### src/rtl/wb_stage_param.sv
// MEM/WB pipeline register with write-back result select for the 5-stage RISC-V core.
// Load data is extracted and extended here from the raw aligned memory word captured from M.
module wb_stage_param #(
    parameter int XLEN   = 32,
    parameter int REG_AW = 5,
    parameter int CNT_W  = 64
) (
    input  logic              clk,
    input  logic              reset,
    input  logic              stallW,
    input  logic              flushW,
    input  logic              validM,
    input  logic              RegWriteM,
    input  logic [1:0]        ResultSrcM,
    input  logic [2:0]        funct3M,
    input  logic [REG_AW-1:0] rdM,
    input  logic [XLEN-1:0]   PCplus4M,
    input  logic [XLEN-1:0]   ALUResultM,
    input  logic [XLEN-1:0]   ReadDataM,
    output logic              validW,
    output logic              RegWriteW,
    output logic [REG_AW-1:0] rdW,
    output logic [1:0]        ResultSrcW,
    output logic [XLEN-1:0]   ResultW,
    output logic [CNT_W-1:0]  instretW
);

    logic              valid_q,    valid_d;
    logic              regwrite_q, regwrite_d;
    logic [REG_AW-1:0] rd_q,       rd_d;
    logic [1:0]        src_q,      src_d;
    logic [2:0]        f3_q,       f3_d;
    logic [XLEN-1:0]   alu_q,      alu_d;
    logic [XLEN-1:0]   pc4_q,      pc4_d;
    logic [XLEN-1:0]   rdata_q,    rdata_d;
    logic [CNT_W-1:0]  instret_q,  instret_d;

    function automatic logic [7:0] lane8(input logic [XLEN-1:0] d, input logic [2:0] o);
        return 8'(d >> {o, 3'b000});
    endfunction

    function automatic logic [15:0] lane16(input logic [XLEN-1:0] d, input logic [2:0] o);
        return 16'(d >> {o, 3'b000});
    endfunction

    function automatic logic [31:0] lane32(input logic [XLEN-1:0] d, input logic [2:0] o);
        return 32'(d >> {o, 3'b000});
    endfunction

    function automatic logic [XLEN-1:0] sext8(input logic signed [7:0] b);
        return XLEN'(b);
    endfunction

    function automatic logic [XLEN-1:0] sext16(input logic signed [15:0] h);
        return XLEN'(h);
    endfunction

    function automatic logic [XLEN-1:0] sext32(input logic signed [31:0] w);
        return XLEN'(w);
    endfunction

    // Priority below reset (handled in the register process): flush > stall > capture.
    always_comb begin
        valid_d    = valid_q;
        regwrite_d = regwrite_q;
        rd_d       = rd_q;
        src_d      = src_q;
        f3_d       = f3_q;
        alu_d      = alu_q;
        pc4_d      = pc4_q;
        rdata_d    = rdata_q;
        instret_d  = instret_q;
        if (flushW) begin
            valid_d    = 1'b0;
            regwrite_d = 1'b0;
            rd_d       = '0;
            src_d      = '0;
            f3_d       = '0;
            alu_d      = '0;
            pc4_d      = '0;
            rdata_d    = '0;
        end else if (!stallW) begin
            valid_d    = validM;
            regwrite_d = RegWriteM & validM & (rdM != '0);
            rd_d       = rdM;
            src_d      = ResultSrcM;
            f3_d       = funct3M;
            alu_d      = ALUResultM;
            pc4_d      = PCplus4M;
            rdata_d    = ReadDataM;
            instret_d  = instret_q + CNT_W'(validM);
        end
    end

    // ---- M -> W register boundary ----
    always_ff @(posedge clk) begin
        if (reset) begin
            valid_q    <= 1'b0;
            regwrite_q <= 1'b0;
            rd_q       <= '0;
            src_q      <= '0;
            f3_q       <= '0;
            alu_q      <= '0;
            pc4_q      <= '0;
            rdata_q    <= '0;
            instret_q  <= '0;
        end else begin
            valid_q    <= valid_d;
            regwrite_q <= regwrite_d;
            rd_q       <= rd_d;
            src_q      <= src_d;
            f3_q       <= f3_d;
            alu_q      <= alu_d;
            pc4_q      <= pc4_d;
            rdata_q    <= rdata_d;
            instret_q  <= instret_d;
        end
    end

    // Offset bit 2 only exists for XLEN=64; ignored low bits give the halfword/word lane.
    logic [2:0]      off, off_h, off_w;
    logic [7:0]      ld_b;
    logic [15:0]     ld_h;
    logic [31:0]     ld_w;
    logic [XLEN-1:0] load_data;

    assign off   = (XLEN == 64) ? alu_q[2:0] : {1'b0, alu_q[1:0]};
    assign off_h = {off[2:1], 1'b0};
    assign off_w = {off[2], 2'b00};
    assign ld_b  = lane8(rdata_q, off);
    assign ld_h  = lane16(rdata_q, off_h);
    assign ld_w  = lane32(rdata_q, off_w);

    always_comb begin
        load_data = rdata_q;
        case (f3_q)
            3'b000:  load_data = sext8(ld_b);
            3'b001:  load_data = sext16(ld_h);
            3'b010:  load_data = sext32(ld_w);
            3'b011:  load_data = (XLEN == 64) ? rdata_q : sext32(ld_w);
            3'b100:  load_data = XLEN'(ld_b);
            3'b101:  load_data = XLEN'(ld_h);
            3'b110:  load_data = (XLEN == 64) ? XLEN'(ld_w) : sext32(ld_w);
            default: load_data = rdata_q;
        endcase
    end

    always_comb begin
        ResultW = '0;
        case (src_q)
            2'b00:   ResultW = alu_q;
            2'b01:   ResultW = load_data;
            2'b10:   ResultW = pc4_q;
            default: ResultW = '0;
        endcase
    end

    assign validW     = valid_q;
    assign RegWriteW  = regwrite_q;
    assign rdW        = rd_q;
    assign ResultSrcW = src_q;
    assign instretW   = instret_q;

endmodule

### config.mk
export PLATFORM = asap7
export DESIGN_NAME = wb_stage_param
export DESIGN_NICKNAME = d
export VERILOG_FILES = /design/src/rtl/wb_stage_param.sv
export SDC_FILE = /design/constraint.sdc
export NUM_CORES = 1
export LEC_CHECK = 0
export ABC_AREA = 0
export BUFFER_PORTS_ARGS = -buffer_cell BUFx2_ASAP7_75t_R
export CORE_UTILIZATION = 56
export CORNER = TC
export CTS_CLUSTER_SIZE = 14
export DETAILED_ROUTE_END_ITERATION = 8
export GPL_TIMING_DRIVEN = 0
export PLACE_DENSITY = 0.82
export SYNTH_ARGS = -nofsm -noshare
export SYNTH_HDL_FRONTEND = slang
export SYNTH_SLANG_ARGS = --single-unit
### constraint.sdc
# times in ps, capacitances in fF
create_clock -name clk -period 460 [get_ports clk]
set_input_delay 138 -clock clk [delete_from_list [all_inputs] [get_ports clk]]
set_output_delay 138 -clock clk [all_outputs]
set_load 1 [all_outputs]
Yosys cells after proc, flatten, opt, wreduce, memory -nomap -nowiden --
Index checks and enable logic that the tools add are counted.
Storage, ports and cells: word-level logic and storage cells 28, register bits 172
Cells by class: reductions and logical operators 5, shift operators 2, bitwise logic cells 4, add/sub/neg operators 1, mux-type cells 2, equality and inequality tests 5
Operator list (count):
- $pmux 32 s4 | 1
- $pmux 32 s3 | 1
- $add 64x1->64 | 1
- $shr 32x5->16 | 1
- $shr 32x5->8 | 1
- $eq 3x3->1 const B | 2
- $reduce_bool 5->1 | 1
- $eq 3x1->1 const B | 1
- $logic_not 3->1 | 1
- $and 1x1->1 | 2
- $eq 2x1->1 const B | 1
- $eq 2x2->1 const B | 1
- $logic_not 2->1 | 1
- $not 1->1 | 2
- $reduce_and 2->1 | 1
- $reduce_or 2->1 | 1

Depth between registers and ports, before layout --
Gate-level depths: netlist of run 1.
word-level depth 3, depth in mapped cells 7, gate-level depth less buffers 5

Worst setup path before layout of run 1 --
Ideal clock, no wire load.
kind flip-flop to output port, start register f3_q[0], end output ResultW[30], stages on the path, launching flop included 8, arrival time 264.6 ps, data required time 322.0 ps, path buffers 2, setup slack 57.4 ps, cells stage by stage DFFHQNx1 -> BUFx2 -> NAND2x1 -> OA211x2 -> OAI21x1 -> BUFx3 -> OAI21x1 -> AO21x1
On the way: longest elaborated chain between the ends 3, elaborated cells between the ends (all ways) 6, classes of those cells eq/ne: 3; mux: 2; reduce/logical: 1
Ends and longest elaborated chain:
- from (decl) | RTL line 32 | logic [2:0] f3_q, f3_d;
- from (signal assigned) | RTL line 102 | f3_q <= '0;
- from (signal assigned) | RTL line 112 | f3_q <= f3_d;
- $eq 3x3->1, or another cell as far along | RTL line 136 | case (f3_q)
- $pmux 32 s4 (*) | RTL line 136
- $pmux 32 s3 (*) | RTL line 150 | case (src_q)
- to (decl) | RTL line 24 | output logic [XLEN-1:0] ResultW,
Mark *: on every way between the ends. The rest lies on a longest branch, timed or not.

Worst setup path after layout of run 1 --
start register alu_q[1], end output ResultW[15]
On the way: longest elaborated chain between the ends 3, elaborated cells between the ends (all ways) 4, classes of those cells shift: 2; mux: 2
Ends and longest elaborated chain:
- from (decl) | RTL line 33 | logic [XLEN-1:0] alu_q, alu_d;
- from (signal assigned) | RTL line 113 | alu_q <= alu_d;
- $shr 32x5->16 or $shr 32x5->8 (tied branches) | RTL line 43, 39
- $pmux 32 s4 (*) | RTL line 136
- $pmux 32 s3 (*) | RTL line 150
Marked as above.

==> run metrics, run 1 <==
violated checks negative setup slack; power consumption 1.01 mW; number of nets still failing antenna checks after routing 0; sequential share of power 46.0%; final weighted congestion in routability-driven placement 0.624; netlist area before placement 138 sq um; number of remaining DRC errors 0; Core Rows 57; Avg WL per Cell 2.51 um; clk slew on worst S/H paths 18 ps; leakage 159 nW; clock buffer depth 2; outcome finished with violations; number of inserted filler cells in the final layout 1,290; Root Buffer BUFx4_ASAP7_75t_R; # nets final 1,471; setup repair after global routing missed its margin true; final period demand of the worst path 490 ps; largest area contributor in the synthesized netlist DFFHQNx1_ASAP7_75t_R; most used cell along the critical path OA211x2_ASAP7_75t_R; kind of launch point of the worst setup path register; layout cell share with drive strength beyond 1 47.4%; cell breakdown of the critical path BUFx6f -> NAND2x2 -> OA211x2 -> OA211x2 -> OR3x1 -> AO32x1 -> BUFx3; detailed placer's ending HPWL 2.90 mm; count of buffers inserted at the top-level ports 215; instance area at placement 157 sq um; critical path required time 322 ps; Slowest Stage Delay on Critical Path 56 ps; worst-path fanout max 9; total wire length after detailed routing 3.73 mm; Worst Setup Path Type reg2out; FF+latch count, synth 172; Max transition margin 72.5%; Worst Max-Slew Pin Slew 87.9 ps; Worst R2R End instretW[54]; Hold Path Sink instretW[63]; portion of the post-synthesis area used by sequential elements 36.3%; setup-violating endpoint count in the final report 32; critical path capture point type primary output; f_max 2040 MHz; Vert. Die Dim 17.7 um; number of global-route vias before repair 10.6k; setup slack of the worst register-to-register path 122 ps; first-pass GRT wire length 5.58 mm; 1st-pass router iterations 6; CTS sink cnt 172; data arrival time of the critical path 352 ps; global-route usage over all layers 13.8%; reg-to-reg startpoint instretW[1]; Clock Latency Late Sink 86 ps; H-tree levels 4; Synth Flop Type DFFHQNx1_ASAP7_75t_R; combinational group share of total power 13.7%; proportion of power drawn by the clock network 40.3%; Mapped Cells 1,119; Mean Syn Cell Area 0.124 sq um; maximum capacitance violations 0; number of distinct library cells after synthesis 34; horizontal die dimension 17.7 um; setup ws final -29.9 ps; Power Dens Cells 6140 nW/um^2; clock tree from TritonCTS done; most common cell after layout, fill and taps aside BUFx2_ASAP7_75t_R; core footprint 241 sq um; net switching power 247 uW; final global-route overflow total 0; Hold/Removal Path Class reg2reg; boundary pin count 217; Switching Fraction 24.4%; pins over their slew limit 0; design area 165 sq um; proportion of netlist area held by the largest area contributor 36.3%; via density per instance 7.98; asr flop ratio synth 0%; reg2reg path depth 6; worst-case clock skew 6.47 ps; cell internal pwr 764 uW; post-route fraction of the period consumed by the critical path 107%; effective utilization at floorplan 57.4%; dominant cells by area after synthesis DFFHQNx1_ASAP7_75t_R 36%, OA211x2_ASAP7_75t_R 12%, NAND2x1_ASAP7_75t_R 5.9%; total clock buffers created by CTS 17; pin count of the biggest net entering global routing 17; highest-count cells in the layout ignoring fill and taps 264 x BUFx2_ASAP7_75t_R, 172 x DFFHQNx1_ASAP7_75t_R, 137 x OA211x2_ASAP7_75t_R, 135 x INVx1_ASAP7_75t_R, 90 x NAND2x1_ASAP7_75t_R; signed area change from the synthesized netlist to the final layout 19.2%; number of antenna diodes 0; Min-Delay Startpoint instretW[63]; number of stages on the worst hold path 2; die area 314 sq um; Final Hold Vio Count 0; number of violations reported at the end of detailed-routing iteration 0 299; maximum ir drop on the vdd rail 0.00415 V; warnings from Yosys 1; nets in the synthesized netlist 1,231; Max stage delay cell, worst path DFFHQNx1_ASAP7_75t_R; via count 11.8k; worst setup slack after placement 19.4 ps
==> kinds of logic after synthesis <==
kind of cell / Yosys count / share of synthesized area (%)
and+or+nand+nor: 428 / 28.9
DFF: 172 / 36.3
xor gates and xnor gates: 20 / 2.33
AOI/OAI and AO/OA: 280 / 23.7
buffers and inverters: 219 / 8.86
==> area by class of cell <==
type | count | area (sq um) | share of cell area (%)
plain buffers | 81 | 6.55 | 3.97
clock buffers | 24 | 5.02 | 3.04
clock inverters | 6 | 0.554 | 0.336
inverters | 137 | 6.04 | 3.66
multi-input cells | 728 | 76.2 | 46.2
flip-flops and latches | 172 | 50.2 | 30.4
well taps | 114 | 3.32 | 2.02
repair buffers | 222 | 17.0 | 10.3
==> registers in the layout, summed over array words and instances, names as in the netlist <==
| register | cells |
|---|---|
| instretW | 64 |
| ResultSrcW | 2 |
| validW | 1 |
| f3_q | 3 |
| rdW | 5 |
| pc4_q | 32 |
| alu_q | 32 |
| rdata_q | 32 |
| RegWriteW | 1 |
==> worst max path at each step <==
stage             start          end  slack [ps]  cells after the start
2_1_floorplan   f3_q[0]  ResultW[30]          57                      7
3_3_place_gp    f3_q[0]  ResultW[21]          20                      8
3_5_place_dp    f3_q[0]  ResultW[21]          19                      8
4_1_cts        alu_q[1]  ResultW[15]         -25                      7
5_1_grt        alu_q[1]  ResultW[15]         -35                      7
6_report       alu_q[1]  ResultW[15]         -30                      7
==> worst max-delay path, delay by kind of cell (launching register included) <==
family,cells,cell delay [ps]
compound gates,3,118
flops,1,56
buf+inv,2,47
simple gates,2,43
==> per-layer routing <==
metal  part of all wire (%)  vias to the layer above  routed length (um)  GRT usage (%)
M1                        -                     4410                   -              -
M2                       35                     6202                1300           32.5
M3                       47                     1076                1770           27.6
M4                       14                      158                 531           4.10
M5                      3.5                        0                 131           3.24
M6                        0                        0                   0              0
M7                        0                        -                   0              0
==> through the flow <==
| step | TNS [ps] | std cells | hold slack (ps) | utilization [%] |
|---|---|---|---|---|
| 2_1_floorplan | 0 | 1119 | 67.1 | - |
| 4_1_cts | -477 | 1483 | 70.1 | 68.2 |
| 3_3_place_gp | 0 | 1448 | 69.0 | 65.3 |
| 6_report | -570 | 1484 | 69.5 | 68.4 |
| 3_5_place_dp | 0 | 1448 | 70.2 | 65.3 |
| 5_1_grt | -826 | 1484 | 68.8 | 68.4 |
==> power by group through the flow <==
stage	combinational (mW)	sequential [mW]	clock, mW
2_1_floorplan	0.0891	0.479	0
3_3_place_gp	0.129	0.480	0
3_5_place_dp	0.130	0.480	0
4_1_cts	0.136	0.466	0.406
5_1_grt	0.144	0.465	0.419
6_report	0.139	0.465	0.407
==> Yosys cell counts (3+ instances only) <==
library cell,count
OA211x2_ASAP7_75t_R,137
AO31x2_ASAP7_75t_R,4
NAND2x1_ASAP7_75t_R,93
OA21x2_ASAP7_75t_R,18
AND5x1_ASAP7_75t_R,5
OR4x1_ASAP7_75t_R,52
AND4x1_ASAP7_75t_R,10
XNOR2x2_ASAP7_75t_R,19
OA31x2_ASAP7_75t_R,8
AOI21x1_ASAP7_75t_R,3
AO32x1_ASAP7_75t_R,8
BUFx3_ASAP7_75t_R,6
AND2x2_ASAP7_75t_R,35
AND3x1_ASAP7_75t_R,33
BUFx2_ASAP7_75t_R,73
OAI22x1_ASAP7_75t_R,5
OA22x2_ASAP7_75t_R,5
NOR2x1_ASAP7_75t_R,27
OR3x1_ASAP7_75t_R,52
NOR3x1_ASAP7_75t_R,8
OR2x2_ASAP7_75t_R,81
DFFHQNx1_ASAP7_75t_R,172
AO221x1_ASAP7_75t_R,4
AO21x1_ASAP7_75t_R,49
AND3x2_ASAP7_75t_R,4
INVx1_ASAP7_75t_R,137
OAI21x1_ASAP7_75t_R,36
OR5x1_ASAP7_75t_R,27
==> timing repair <==
| item | in CTS | in global routing |
|---|---|---|
| pin swaps | 11 | 5 |
| cloned | 1 | 0 |
| setup endpoints to repair | 32 | 32 |
| setup buffers | 5 | 1 |
| hold endpoints to repair | 0 | 0 |
| hold buffers | 0 | 0 |
| resized for setup | 36 | 12 |
No activity file was read; power rests on OpenSTA's default activity.
==> run 2, diff against run 1 <==
Settings changed: PLACE_DENSITY 0.82 to unset, PLACE_DENSITY_LB_ADDON set to 0.15.
==> run metrics, run 2 (same netlist as run 1, synthesis figures left out) <==
boundary pin count 217; outcome finished with violations; kind of launch point of the worst setup path register; design area 166 sq um; number of nets still failing antenna checks after routing 0; Total Neg Setup Slack -718 ps; die area 314 sq um; f_max 2040 MHz; core footprint 241 sq um; Switching Fraction 28.0%; clock buffer depth 2; worst-case clock skew 7.88 ps; layout cell share with drive strength beyond 1 47.7%; data arrival time of the critical path 353 ps; Clock Latency Late Sink 89 ps; setup repair after global routing missed its margin true; proportion of power drawn by the clock network 40.3%; via density per instance 8.05; number of violations reported at the end of detailed-routing iteration 0 360; first-pass GRT wire length 5.66 mm; Core Rows 57; combinational group share of total power 13.6%; net switching power 282 uW; number of remaining DRC errors 0; horizontal die dimension 17.7 um; # nets final 1,469; critical path buffer and inverter count 3; Avg WL per Cell 2.59 um; effective utilization at floorplan 57.4%; core occupancy in the finished layout 68.9%; total wire length after detailed routing 3.85 mm; 1st-pass router iterations 6; final weighted congestion in routability-driven placement 0.635; setup-violating endpoint count in the final report 32; critical path required time 322 ps; highest-count cells in the layout ignoring fill and taps 266 x BUFx2_ASAP7_75t_R, 172 x DFFHQNx1_ASAP7_75t_R, 137 x OA211x2_ASAP7_75t_R, 134 x INVx1_ASAP7_75t_R, 91 x NAND2x1_ASAP7_75t_R; final global-route overflow total 0; Worst Max-Slew Pin Slew 93.4 ps; maximum capacitance violations 0; total clock buffers created by CTS 17; Worst Setup Path Type reg2out; setup ws final -31.0 ps; max reg flops 64; final period demand of the worst path 491 ps; via count 11.9k; pin count of the biggest net entering global routing 19; Vert. Die Dim 17.7 um; count of buffers inserted at the top-level ports 215; sequential share of power 46.1%; hold-fix buffers at CTS 0; clk slew on worst S/H paths 19 ps; leakage 158 nW; post-route fraction of the period consumed by the critical path 107%; worst hold-check slack 69.8 ps; instance area at placement 157 sq um; Hold/Removal Path Class reg2reg; global-route usage over all layers 14.1%; cell internal pwr 724 uW; most common cell after layout, fill and taps aside BUFx2_ASAP7_75t_R; CTS sink cnt 172; worst-path fanout max 10; violated checks negative setup slack; Placed Instances 1,448; number of global-route vias before repair 10.4k; number of inserted filler cells in the final layout 1,335; cell breakdown of the critical path BUFx6f -> NAND2x1 -> INVx1 -> OA211x2 -> OR3x1 -> AO32x1 -> BUFx3; Power Dens Cells 6060 nW/um^2; clock tree from TritonCTS done; Slowest Stage Delay on Critical Path 58 ps; detailed placer's ending HPWL 2.97 mm; number of antenna diodes 0; number of non-filler instances in the completed layout 1,484; H-tree levels 4; Root Buffer BUFx4_ASAP7_75t_R; critical path capture point type primary output; Final Hold Vio Count 0; Max transition margin 70.8%; maximum ir drop on the vdd rail 0.00274 V; pins over their slew limit 0; crit-path leading delay family compound AO/OA/AOI/OAI gates; Max stage delay cell, worst path DFFHQNx1_ASAP7_75t_R; signed area change from the synthesized netlist to the final layout 20.1%
## run 2: cell count changes in the layout (fill, tap and decap cells not counted), moves of 2 or more
cell / before / now
BUFx3_ASAP7_75t_R: 31 / 23
CKINVDCx5p33_ASAP7_75t_R: 0 / 4
CKINVDCx6p67_ASAP7_75t_R: 0 / 3
INVx3_ASAP7_75t_R: 4 / 1
AO21x1_ASAP7_75t_R: 49 / 47
AO21x2_ASAP7_75t_R: 0 / 2
BUFx2_ASAP7_75t_R: 264 / 266
BUFx24_ASAP7_75t_R: 3 / 1
BUFx6f_ASAP7_75t_R: 7 / 9
INVx5_ASAP7_75t_R: 1 / 3
## run 2: power by group through the flow
stage / combinational [mW] / sequential (mW) / clock (mW)
after floorplan: 0.0891 / 0.479 / 0
after global placement: 0.130 / 0.480 / 0
after detailed placement: 0.130 / 0.481 / 0
after CTS: 0.135 / 0.465 / 0.403
after global routing: 0.142 / 0.464 / 0.417
final: 0.137 / 0.464 / 0.405
## run 2: repair_timing
| action | CTS | global route |
|---|---|---|
| setup buffers | 4 | 1 |
| gates resized for setup | 35 | 12 |
| cloned | 0 | 0 |
| setup endpoints to repair | 32 | 32 |
| pin swaps | 3 | 3 |
## run 2: layout make-up
cell class,instances,area (sq um),area share [%]
Inverter,137,6.08,3.66
Buffer,81,6.59,3.97
Timing Repair Buffer,220,16.6,10.0
Clock inverter,14,3.34,2.01
Clock buffer,18,3.81,2.29
Tap cell,114,3.32,2.00
Sequential cell,172,50.2,30.2
Multi-Input combinational cell,728,76.2,45.9
## run 2: path summary, 6_finish.rpt
path / endpoint / cells past startpoint / slack (ps) / startpoint
worst max-delay path: ResultW[15] / 7 / -31 / f3_q[0]
worst max register to register: instretW[54] / 6 / 113 / instretW[1]
worst min-delay path: instretW[63] / 2 / 70 / instretW[63]
worst min register to register: instretW[63] / 2 / 70 / instretW[63]
## run 2: layer usage
metal  GRT usage, %  routed length, um
M5             3.70                140
M4             4.95                581
M2             35.0               1430
M3             25.8               1690
M7                0                  0
M6                0                  3
## run 2: per-stage QoR
| step | worst slack (ps) | power, mW |
|---|---|---|
| after floorplan | 57.4 | 0.568 |
| after global placement | 21.9 | 0.610 |
| after detailed placement | 21.9 | 0.611 |
| after CTS | -26.4 | 1.00 |
| after global routing | -37.0 | 1.02 |
| final | -31.0 | 1.01 |
## run 2: worst register-to-register path, stage by stage (launching register included)
cell and delay [ps]:
DFFHQNx1_ASAP7_75t_R 73, OR3x1_ASAP7_75t_R 40, OR4x1_ASAP7_75t_R 55, BUFx2_ASAP7_75t_R 43, NOR3x1_ASAP7_75t_R 52, AND4x1_ASAP7_75t_R 47, OA21x2_ASAP7_75t_R 22
==> run 3, diff against run 2 <==
Settings changed: BUFFER_PORTS_ARGS -buffer_cell BUFx2_ASAP7_75t_R to unset, CORE_UTILIZATION 56 to 64, DONT_BUFFER_PORTS set to 1.
==> run metrics, run 3 (same netlist as run 1, synthesis figures left out) <==
most used cell along the critical path OA211x2_ASAP7_75t_R; # nets final 1,252; final period demand of the worst path 465 ps; number of nets still failing antenna checks after routing 0; crit-path leading delay family compound AO/OA/AOI/OAI gates; highest-count cells in the layout ignoring fill and taps 172 x DFFHQNx1_ASAP7_75t_R, 137 x OA211x2_ASAP7_75t_R, 136 x INVx1_ASAP7_75t_R, 91 x NAND2x1_ASAP7_75t_R, 81 x OR2x2_ASAP7_75t_R; Max stage delay cell, worst path DFFHQNx1_ASAP7_75t_R; Root Buffer BUFx4_ASAP7_75t_R; multi-input logic area 76.1 sq um; f_max 2150 MHz; setup ws final -4.82 ps; Power Dens Cells 6700 nW/um^2; number of global-route vias before repair 9,512; clock tree from TritonCTS done; CTS sink cnt 172; sequential cell area 50.2 sq um; H-tree levels 4; Hold/Removal Path Class in2reg; critical path capture point type primary output; horizontal die dimension 16.7 um; count of buffers inserted at the top-level ports 0; worst-case clock skew 7.97 ps; clk slew on worst S/H paths 17 ps; total clock buffers created by CTS 17; outcome finished with violations; maximum capacitance violations 0; total wire length after detailed routing 3.54 mm; boundary pin count 217; 1st-pass router iterations 4; final weighted congestion in routability-driven placement 0.659; signed area change from the synthesized netlist to the final layout 7.33%; layout cell share with drive strength beyond 1 37.4%; M2 routed wirelength after detailed routing 1.13 mm; first-pass GRT wire length 5.21 mm; cell breakdown of the critical path BUFx6f -> NAND2x1 -> OA211x2 -> OA211x2 -> OR3x1 -> AO32x1; number of remaining DRC errors 0; detailed placer's ending HPWL 2.76 mm; hold-fix buffers at CTS 0; data arrival time of the critical path 327 ps; worst-path fanout max 10; die area 279 sq um; max reg flops 64; wire length on M3 1.71 mm; pin count of the biggest net entering global routing 17; design area 148 sq um; effective utilization at floorplan 64.8%; Avg WL per Cell 2.81 um; Max transition margin 68.9%; leakage 136 nW; setup-violating endpoint count in the final report 2; Slowest Stage Delay on Critical Path 54 ps; kind of launch point of the worst setup path register; clock buffer depth 2; pins over their slew limit 0; global-route usage over all layers 14.9%; worst hold-check slack 46.8 ps; setup repair after global routing missed its margin true; Worst Setup Path Type reg2out; Total Neg Setup Slack -5.48 ps; maximum ir drop on the vdd rail 0.00288 V; final global-route overflow total 0; critical path buffer and inverter count 1; top layer used by detailed routing M5; most common cell after layout, fill and taps aside DFFHQNx1_ASAP7_75t_R; critical path required time 322 ps; violated checks negative setup slack; Clock Latency Late Sink 87 ps; core footprint 213 sq um; Worst Max-Slew Pin Slew 99.5 ps; via count 10.6k; number of inserted filler cells in the final layout 1,119; length of routed M4 wiring 445 um; instance area at placement 141 sq um; Final Hold Vio Count 0; post-route fraction of the period consumed by the critical path 101%; via density per instance 8.43; Core Rows 54; number of antenna diodes 0; number of violations reported at the end of detailed-routing iteration 0 294; Vert. Die Dim 16.7 um
[run 3: cell types whose count changed in the layout (fill, tap and decap cells not counted), sizes merged]
cell,before,now
BUF,319,108
CKINVDC,8,2
INV,143,142
[run 3: final cells by class]
type / instances / area share [%]
Timing Repair Buffer: 3 / 0.216
Inverter: 137 / 4.05
Buffer: 81 / 4.32
Clock buffer: 24 / 3.47
Clock inverter: 7 / 0.776
Multi-Input combinational cell: 728 / 51.3
Tap cell: 108 / 2.12
Sequential cell: 172 / 33.8
[run 3: power breakdown]
part / internal, mW / switching (mW) / total, mW
sequential: 0.456 / 0.00856 / 0.465
clock: 0.244 / 0.179 / 0.423
combinational: 0.0510 / 0.0553 / 0.106
total: 0.750 / 0.243 / 0.994
[run 3: path summary, 6_finish.rpt]
kind	startpoint	to	slack, ps	cells after the start
setup / recovery	alu_q[1]	ResultW[15]	-5	6
hold / removal	reset	instretW[46]	47	1
setup reg to reg	instretW[1]	instretW[54]	115	6
hold reg to reg	instretW[63]	instretW[63]	71	2
[run 3: stage by stage]
step	utilization (%)	worst slack, ps	power [mW]	instances
after floorplan	-	57.4	0.568	1119
after global placement	66.3	39.5	0.583	1227
after detailed placement	66.3	36.9	0.583	1227
after CTS	69.4	-4.50	0.993	1259
after global routing	69.6	-12.4	1.01	1260
final	69.6	-4.82	0.994	1260
[run 3: routing by layer]
layer | track usage, % | vias to the layer above
M7 | 0 | -
M6 | 0 | 0
M5 | 6.64 | 0
M4 | 5.84 | 187
M3 | 30.5 | 871
M2 | 29.9 | 5598
M1 | - | 3972
[run 3: timing repair]
action | in CTS | in global routing
cloned | 0 | 0
resized for setup | 9 | 8
endpoints found under the setup margin | 32 | 30
pin swaps | 2 | 1
setup buffers | 2 | 1
